--- src/rtl/fifo_pkg.sv ---
// Shared constants and helpers for the parameterised synchronous FIFO.
//   DEF_*      : default parameter values
//   ptr_width  : read/write pointer width for a given entry count
package fifo_pkg;

  localparam int unsigned DEF_DATA_WIDTH = 8;
  localparam int unsigned DEF_DEPTH      = 16;
  localparam int unsigned DEF_AEMPTY_TH  = 2;
  localparam int unsigned DEF_FWFT       = 0;

  // Pointer width; DEPTH is a power of two so pointers wrap naturally.
  function automatic int unsigned ptr_width(input int unsigned depth);
    return unsigned'($clog2(depth));
  endfunction

endpackage

--- src/rtl/fifo_mem.sv ---
// FIFO storage: DATA_WIDTH x DEPTH register array, one synchronous write
// port and one asynchronous read port. Contents are never reset.
//   clk     : write clock
//   we_i    : write enable
//   waddr_i : write address
//   wdata_i : write data
//   raddr_i : read address
//   rdata_o : read data (combinational from raddr_i)
module fifo_mem
  import fifo_pkg::*;
#(
  parameter int unsigned DATA_WIDTH = DEF_DATA_WIDTH,
  parameter int unsigned DEPTH      = DEF_DEPTH
) (
  input  logic                        clk,
  input  logic                        we_i,
  input  logic [ptr_width(DEPTH)-1:0] waddr_i,
  input  logic [DATA_WIDTH-1:0]       wdata_i,
  input  logic [ptr_width(DEPTH)-1:0] raddr_i,
  output logic [DATA_WIDTH-1:0]       rdata_o
);

  logic [DATA_WIDTH-1:0] mem_q [DEPTH];

  always_ff @(posedge clk) begin
    if (we_i) begin
      mem_q[waddr_i] <= wdata_i;
    end
  end

  assign rdata_o = mem_q[raddr_i];

endmodule

--- src/rtl/param_sync_fifo.sv ---
// Single-clock FIFO with fill count, almost-full/empty flags, sticky
// overflow/underflow, synchronous flush and selectable read mode
// (FWFT=0 registered read, FWFT=1 first-word-fall-through).
//   clk, rst       : clock, asynchronous active-high reset
//   flush          : synchronous clear of pointers, count and sticky flags
//   winc, wdata    : write request and data; wfull / walmost_full status
//   rinc, rdata    : read request and data; rempty / ralmost_empty status
//   count          : fill level 0..DEPTH
//   overflow       : sticky, write attempted while full
//   underflow      : sticky, read attempted while empty
module param_sync_fifo
  import fifo_pkg::*;
#(
  parameter int unsigned DATA_WIDTH = DEF_DATA_WIDTH,
  parameter int unsigned DEPTH      = DEF_DEPTH,
  parameter int unsigned AFULL_TH   = DEPTH - 2,
  parameter int unsigned AEMPTY_TH  = DEF_AEMPTY_TH,
  parameter int unsigned FWFT       = DEF_FWFT
) (
  input  logic                    clk,
  input  logic                    rst,
  input  logic                    flush,
  input  logic                    winc,
  input  logic [DATA_WIDTH-1:0]   wdata,
  output logic                    wfull,
  output logic                    walmost_full,
  input  logic                    rinc,
  output logic [DATA_WIDTH-1:0]   rdata,
  output logic                    rempty,
  output logic                    ralmost_empty,
  output logic [$clog2(DEPTH):0]  count,
  output logic                    overflow,
  output logic                    underflow
);

  localparam int unsigned PW = ptr_width(DEPTH);
  localparam int unsigned CW = PW + 1;

  logic [PW-1:0]         wptr_q, wptr_d;
  logic [PW-1:0]         rptr_q, rptr_d;
  logic [CW-1:0]         count_q, count_d;
  logic                  overflow_q, overflow_d;
  logic                  underflow_q, underflow_d;
  logic                  wr_en_c, rd_en_c;
  logic [DATA_WIDTH-1:0] mem_rdata_c;

  // Status flags depend only on the registered count.
  assign wfull         = (count_q == CW'(DEPTH));
  assign rempty        = (count_q == '0);
  assign walmost_full  = (count_q >= CW'(AFULL_TH));
  assign ralmost_empty = (count_q <= CW'(AEMPTY_TH));
  assign count         = count_q;
  assign overflow      = overflow_q;
  assign underflow     = underflow_q;

  // Next-state for pointers, count and sticky flags; flush wins over traffic.
  always_comb begin
    wptr_d      = wptr_q;
    rptr_d      = rptr_q;
    count_d     = count_q;
    overflow_d  = overflow_q;
    underflow_d = underflow_q;
    wr_en_c     = winc && !wfull && !flush;
    rd_en_c     = rinc && !rempty && !flush;

    if (flush) begin
      wptr_d      = '0;
      rptr_d      = '0;
      count_d     = '0;
      overflow_d  = 1'b0;
      underflow_d = 1'b0;
    end else begin
      if (wr_en_c) wptr_d = wptr_q + PW'(1);
      if (rd_en_c) rptr_d = rptr_q + PW'(1);
      case ({wr_en_c, rd_en_c})
        2'b10:   count_d = count_q + CW'(1);
        2'b01:   count_d = count_q - CW'(1);
        default: count_d = count_q;
      endcase
      if (winc && wfull)  overflow_d  = 1'b1;
      if (rinc && rempty) underflow_d = 1'b1;
    end
  end

  always_ff @(posedge clk or posedge rst) begin
    if (rst) begin
      wptr_q      <= '0;
      rptr_q      <= '0;
      count_q     <= '0;
      overflow_q  <= 1'b0;
      underflow_q <= 1'b0;
    end else begin
      wptr_q      <= wptr_d;
      rptr_q      <= rptr_d;
      count_q     <= count_d;
      overflow_q  <= overflow_d;
      underflow_q <= underflow_d;
    end
  end

  fifo_mem #(
    .DATA_WIDTH (DATA_WIDTH),
    .DEPTH      (DEPTH)
  ) u_mem (
    .clk     (clk),
    .we_i    (wr_en_c),
    .waddr_i (wptr_q),
    .wdata_i (wdata),
    .raddr_i (rptr_q),
    .rdata_o (mem_rdata_c)
  );

  // Read path: head entry straight from memory, or captured on each pop.
  if (FWFT != 0) begin : g_fwft
    assign rdata = mem_rdata_c;
  end else begin : g_reg
    logic [DATA_WIDTH-1:0] rdata_q;

    always_ff @(posedge clk or posedge rst) begin
      if (rst) begin
        rdata_q <= '0;
      end else if (rd_en_c) begin
        rdata_q <= mem_rdata_c;
      end
    end

    assign rdata = rdata_q;
  end

endmodule

--- config.mk ---
export PLATFORM = asap7
export DESIGN_NAME = param_sync_fifo
export DESIGN_NICKNAME = d
export VERILOG_FILES = /design/src/rtl/fifo_pkg.sv /design/src/rtl/fifo_mem.sv /design/src/rtl/param_sync_fifo.sv
export SDC_FILE = /design/constraint.sdc
export NUM_CORES = 1
export LEC_CHECK = 0
export ABC_AREA = 1
export BUFFER_PORTS_ARGS = -buffer_cell BUFx2_ASAP7_75t_R
export CORE_ASPECT_RATIO = 1.1
export CORE_UTILIZATION = 60
export CORNER = TC
export CTS_BUF_LIST = BUFx16f_ASAP7_75t_R
export DETAILED_ROUTE_END_ITERATION = 8
export PLACE_DENSITY = 0.83
export SYNTH_ARGS = -nofsm -noshare
export SYNTH_HDL_FRONTEND = slang
export SYNTH_HIERARCHICAL = 1
export SYNTH_MINIMUM_KEEP_SIZE = 0
export SYNTH_SLANG_ARGS = --single-unit
export TNS_END_PERCENT = 10
--- constraint.sdc ---
# times in ps, capacitances in fF
create_clock -name clk -period 670 [get_ports clk]
set_clock_uncertainty 5 [all_clocks]
set_input_delay 33.5 -clock clk [delete_from_list [all_inputs] [get_ports clk]]
set_output_delay 33.5 -clock clk [all_outputs]
set_load 5 [all_outputs]
Word level (Yosys, flattened, before mapping)

Memory sizes are Yosys's and may differ from the RTL's. A register that Yosys moved wholly into a read port is not among the register bits.
Index checks and enable logic that the tools add are counted.

Reduce and logical (&&, ||, !) cells: 15
Equality and inequality tests: 3
Mux-type cells: 12
Magnitude comparators: 2
Add/sub/neg operators: 4

Operators with widths:

| kind                  | number |
|---|---|
| $mux W4               | 4 |
| $pmux W5 S2           | 1 |
| $add A4 B1 Y4 const B | 2 |
| $reduce_bool A2 Y1    | 4 |
| $logic_and A1 B1 Y1   | 6 |
| $mux W1               | 6 |
| $add A5 B1 Y5 const B | 1 |
| $eq A5 B5 Y1 const B  | 1 |
| $ge A5 B4 Y1 const B  | 1 |
| $le A5 B2 Y1 const B  | 1 |
| $logic_not A5 Y1      | 1 |
| $mux W5               | 1 |
| $sub A5 B1 Y5 const B | 1 |
| $logic_not A1 Y1      | 3 |
| $reduce_bool A3 Y1    | 1 |
| $eq A2 B1 Y1 const B  | 1 |
| $eq A2 B2 Y1 const B  | 1 |

Memory bits (writable): 128
Word-level logic and storage cells: 42
Memories: 1
Flip-flop bits (word level): 15
Input port bits: 13
Output and inout port bits: 19

Memories:

| memory      | depth | bits a word | read ports | clocked after memory_dff | wr ports | RTL line       | RTL |
|---|---|---|---|---|---|---|---|
| u_mem.mem_q | 16    | 8           | 1          | 1                        | 1        | fifo_mem.sv:23 | `logic [DATA_WIDTH-1:0] mem_q [DEPTH];` |

Longest topological paths before layout

Depth after elaboration: 7
Mapped depth: 13

By module

Netlist, hierarchy kept.

By module, submodules not included:

| module          | cells an instance | area each (um^2) | seq. area each (um^2) | instances |
|---|---|---|---|---|
| fifo_mem        | 698               | 94.070           | 37.325                | 1 |
| param_sync_fifo | 147               | 19.887           | 8.719                 | 1 |

Worst setup path before layout

OpenSTA, ideal clock, no wires.

Path type: register to register
From: reg count_q[2] (netlist: count[2])
To: reg count_q[3] (netlist: count[3])
Clock period less this slack: 394.9 ps
Arrival time: 363.8 ps
Setup time: 26.2 ps
Path buffers: 1
Stages on the path, launching flop included: 12
Setup slack: 275.1 ps
Path through: DFFASRHQNx1 -> BUFx6f -> NAND2x2 -> NOR2x1 -> AOI21x1 -> NAND2x2 -> FAx1 -> INVx1 -> FAx1 -> XNOR2x2 -> XOR2x2 -> OAI22x1

Cells in the longest elaborated chain, start to end: 7
Elaborated cells between the ends (all ways): 15

RTL lines:

| item                                                | RTL line                                     | RTL |
|---|---|---|
| from (decl)                                         | param_sync_fifo.sv:41                        | `logic [CW-1:0] count_q, count_d;` |
| from (signal assigned)                              | param_sync_fifo.sv:95                        | `count_q <= count_d;` |
| $eq A5 B5 Y1 or $logic_not A5 Y1 (tied branches)    | param_sync_fifo.sv:48, param_sync_fifo.sv:49 |  |
| $logic_not A1 Y1 (on tied branches)                 | param_sync_fifo.sv:63, param_sync_fifo.sv:64 |  |
| $logic_and A1 B1 Y1 (on tied branches) (2 in a row) | param_sync_fifo.sv:63, param_sync_fifo.sv:64 |  |
| $eq A2 B1 Y1 or $eq A2 B2 Y1 (tied branches)        | param_sync_fifo.sv:75                        | `case ({wr_en_c, rd_en_c})` |
| $pmux W5 S2                                         | param_sync_fifo.sv:75                        |  |
| $mux W5                                             | param_sync_fifo.sv:66                        | `if (flush) begin` |

Several ways; a longest one is shown, not always the timed one.
A chain may end at the register's enable or synchronous reset.

Worst setup path in the final report

Ends and elaborated chain as after synthesis.

==> impl_metrics.ini <==
[drt]
ant_nets = 0
wl_per_cell_um = 2.06
wirelength_um = 2030
num_vias = 7153
dr.pass1.iters = 4
drc = 0
drt_iter0_markers = 104
dr_wl_m3_um = 1010
m2_length_um = 822
via_per_inst = 7.26
wl_m4_um = 153

[worst_setup_path]
path_max_fanout = 25
worstPathArrival_ps = 482
path_cells = NAND2x2 -> NOR2x1 -> AOI21x1 -> BUFx3 -> NAND2x2 -> FAx1 -> INVx1 -> FAx1 -> XNOR2x2 -> XOR2x2 -> OAI22x1
cp-end-kind = flop
slowest_stage = DFFASRHQNx1
worstSetupStartpointType = flop
critPathMaxStageDelay_ps = 91
cp.required_ps = 703
path_class = flop to flop

[timing]
setup_viol = 0
hold_viol_final = 0
fmaxAchievable_ghz = 2.23
finalSetupTns_ps = 0
min_period_ps = 449
slew_violations = 0
rsz0062_at_grt = false
tightest_slew_ps = 233
maxSlewHeadroom_pct = 27.1
post-route-period-util_pct = 67.0

[clock_tree]
cts_tree = built
htree_levels = 4
clk_pin_slew_ps = 12
cts_buffer_depth = 2
ctsHoldBuffers = 0
cts.sinks = 151
numCtsBuffers = 17
ctsResizeCount = 0
cts_setup_buffers = 0
insertion_delay_ps = 60
root_buffer = BUFx16f

[final_layout]
drive_above_1_share_pct = 27.9
multi_input_area_um2 = 59.7
seqCellArea_um2 = 46.0
area_delta_synth_final_pct = 7.61
n_antenna_cell = 0
finalNetCount = 881
n_fill_cell = 898

[global_route]
grtUsageTotal_pct = 10.4
grt_max_degree = 67
grt_pass1_vias = 6625
grtUsagem2_pct = 24.6
grt_pass1_wl_um = 3290
gr-total-overflow = 0
grt_use_m4_pct = 2.43
grtUsagem3_pct = 21.0
busiest_layer = M2

[yosys]
synth_area_leaders = DFFHQNx1 (33%), NAND2x1 (14%), OA21x2 (11%)
yosysMostFrequentCell = NAND2x1
synth_largest_area_cell = DFFHQNx1
ys_seq_area_share_pct = 40.4
ys.flop_type = DFFHQNx1
syn_avg_cell_area_um2 = 0.135
synth-seq-cells = 151
yosysTopAreaCellShare_pct = 32.8
synth_commonest_cells = NAND2x1 (183), DFFHQNx1 (128), OA21x2 (123), AOI21x1 (95), INVx1 (45)
async_flop_share_pct = 15.2
synth.cell_area_um2 = 114
synth_cell_type_count = 34
yosys_warnings = 33
synthCells = 845

[run_status]
status = complete, no violations

[min_path]
hp-class = input pin to flop

[power]
ir_drop_mv = 3.50
power_leakage_nw = 114
finalPower_mw = 1.03
p_per_area_mw_per_mm2 = 8420

[floorplanning]
initial_utilization_pct = 60.9
core_um2 = 187
die_area_um2 = 249
pin_count = 32
die_y_um = 16.5
num_rows = 53
fp.dieW_um = 15.1

[run]
cap_violations = 0

[placement]
dpl.hpwl_um = 1260
place.gp.congestion = 0.577
port_buffers = 31
[cells by family after synthesis]
family	Yosys count	share of synthesized area (%)
xor gates and xnor gates	2	0.281
other	1	0.0384
adders and majority gates	2	0.358
and+or+nand+nor	283	23.5
AOI/OAI and AO/OA	300	28.2
DFF	151	40.4
buffers and inverters	106	7.15
[final timing paths]
path	slack, ps	startpoint	to	depth (start not counted)
worst min-delay path	6	flush	wptr_q[2]$_DFFE_PP0P_	2
worst max-delay path	221	count[2]$_DFFE_PP0P_	count[3]$_DFFE_PP0P_	11
max in group asynchronous	605	rst	wptr_q[1]$_DFFE_PP0P_	2
worst max register to register	221	count[2]$_DFFE_PP0P_	count[3]$_DFFE_PP0P_	11
worst min register to register	60	u_mem/mem_q[10][3]$_DFFE_PP_	u_mem/mem_q[10][3]$_DFFE_PP_	2
min in group asynchronous	16	rst	overflow$_DFFE_PP0P_	2
[critical path, delay by kind of cell (launching register included)]
kind | cells | cell delay [ps]
simple gates | 3 | 91
flops | 1 | 91
fa+ha+maj | 2 | 68
buf+inv | 2 | 69
xor+xnor | 2 | 71
compound gates | 2 | 27
[report_power, final]
group          internal [mW]  leakage, nW  switching (mW)
logic                  0.128         70.8           0.181
clock network          0.228         11.9           0.122
registers              0.334         31.3          0.0396
[flip-flops by register name, summed over array words and instances, names as in the netlist]
| register | count |
|---|---|
| overflow | 1 |
| rptr_q | 4 |
| count | 5 |
| wptr_q | 4 |
| u_mem/mem_q | 128 |
| rdata | 8 |
| underflow | 1 |
[through the flow]
stage | hold WS [ps] | cells | cell area (um2) | setup WS (ps) | utilization (%)
finish | 5.65 | 985 | 123 | 221 | 65.6
global route | 4.41 | 985 | 123 | 203 | 65.6
CTS | 4.64 | 985 | 123 | 221 | 65.6
detailed placement | 59.9 | 953 | 115 | 223 | 61.4
global placement | 59.7 | 953 | 115 | 228 | 61.4
floorplan | 39.3 | 867 | 115 | 275 | -
[cell type report]
cell class | count | share of cell area (%)
clock buffers | 22 | 5.75
tie cells | 23 | 0.820
multi-input cells | 587 | 48.7
well taps | 106 | 2.52
flip-flops and latches | 151 | 37.5
inverters | 51 | 1.97
repair buffers | 35 | 2.13
clock inverters | 10 | 0.559
[per-layer routing]
metal,part of all wire (%),vias to the layer above
M7,0,-
M6,0,0
M5,2.0,0
M4,7.5,37
M3,50,383
M2,41,3953
M1,-,2780
[layout by cell type (no fill, tap or decap), drive strengths merged]
cell type    n
NAND2      201
DFFHQN     128
OA21       123
AOI21       95
INV         61
BUF         57
NOR2        40
OAI21       39
AO21        38
DFFASRHQN   23
TIEHI       23
AND2        22
AND3        14
NOR3         3
OAI22        3
AO32         2
NAND3        2
FA           2
XNOR2        1
XOR2         1
OR2          1
Power figures use the tool's default switching activity.
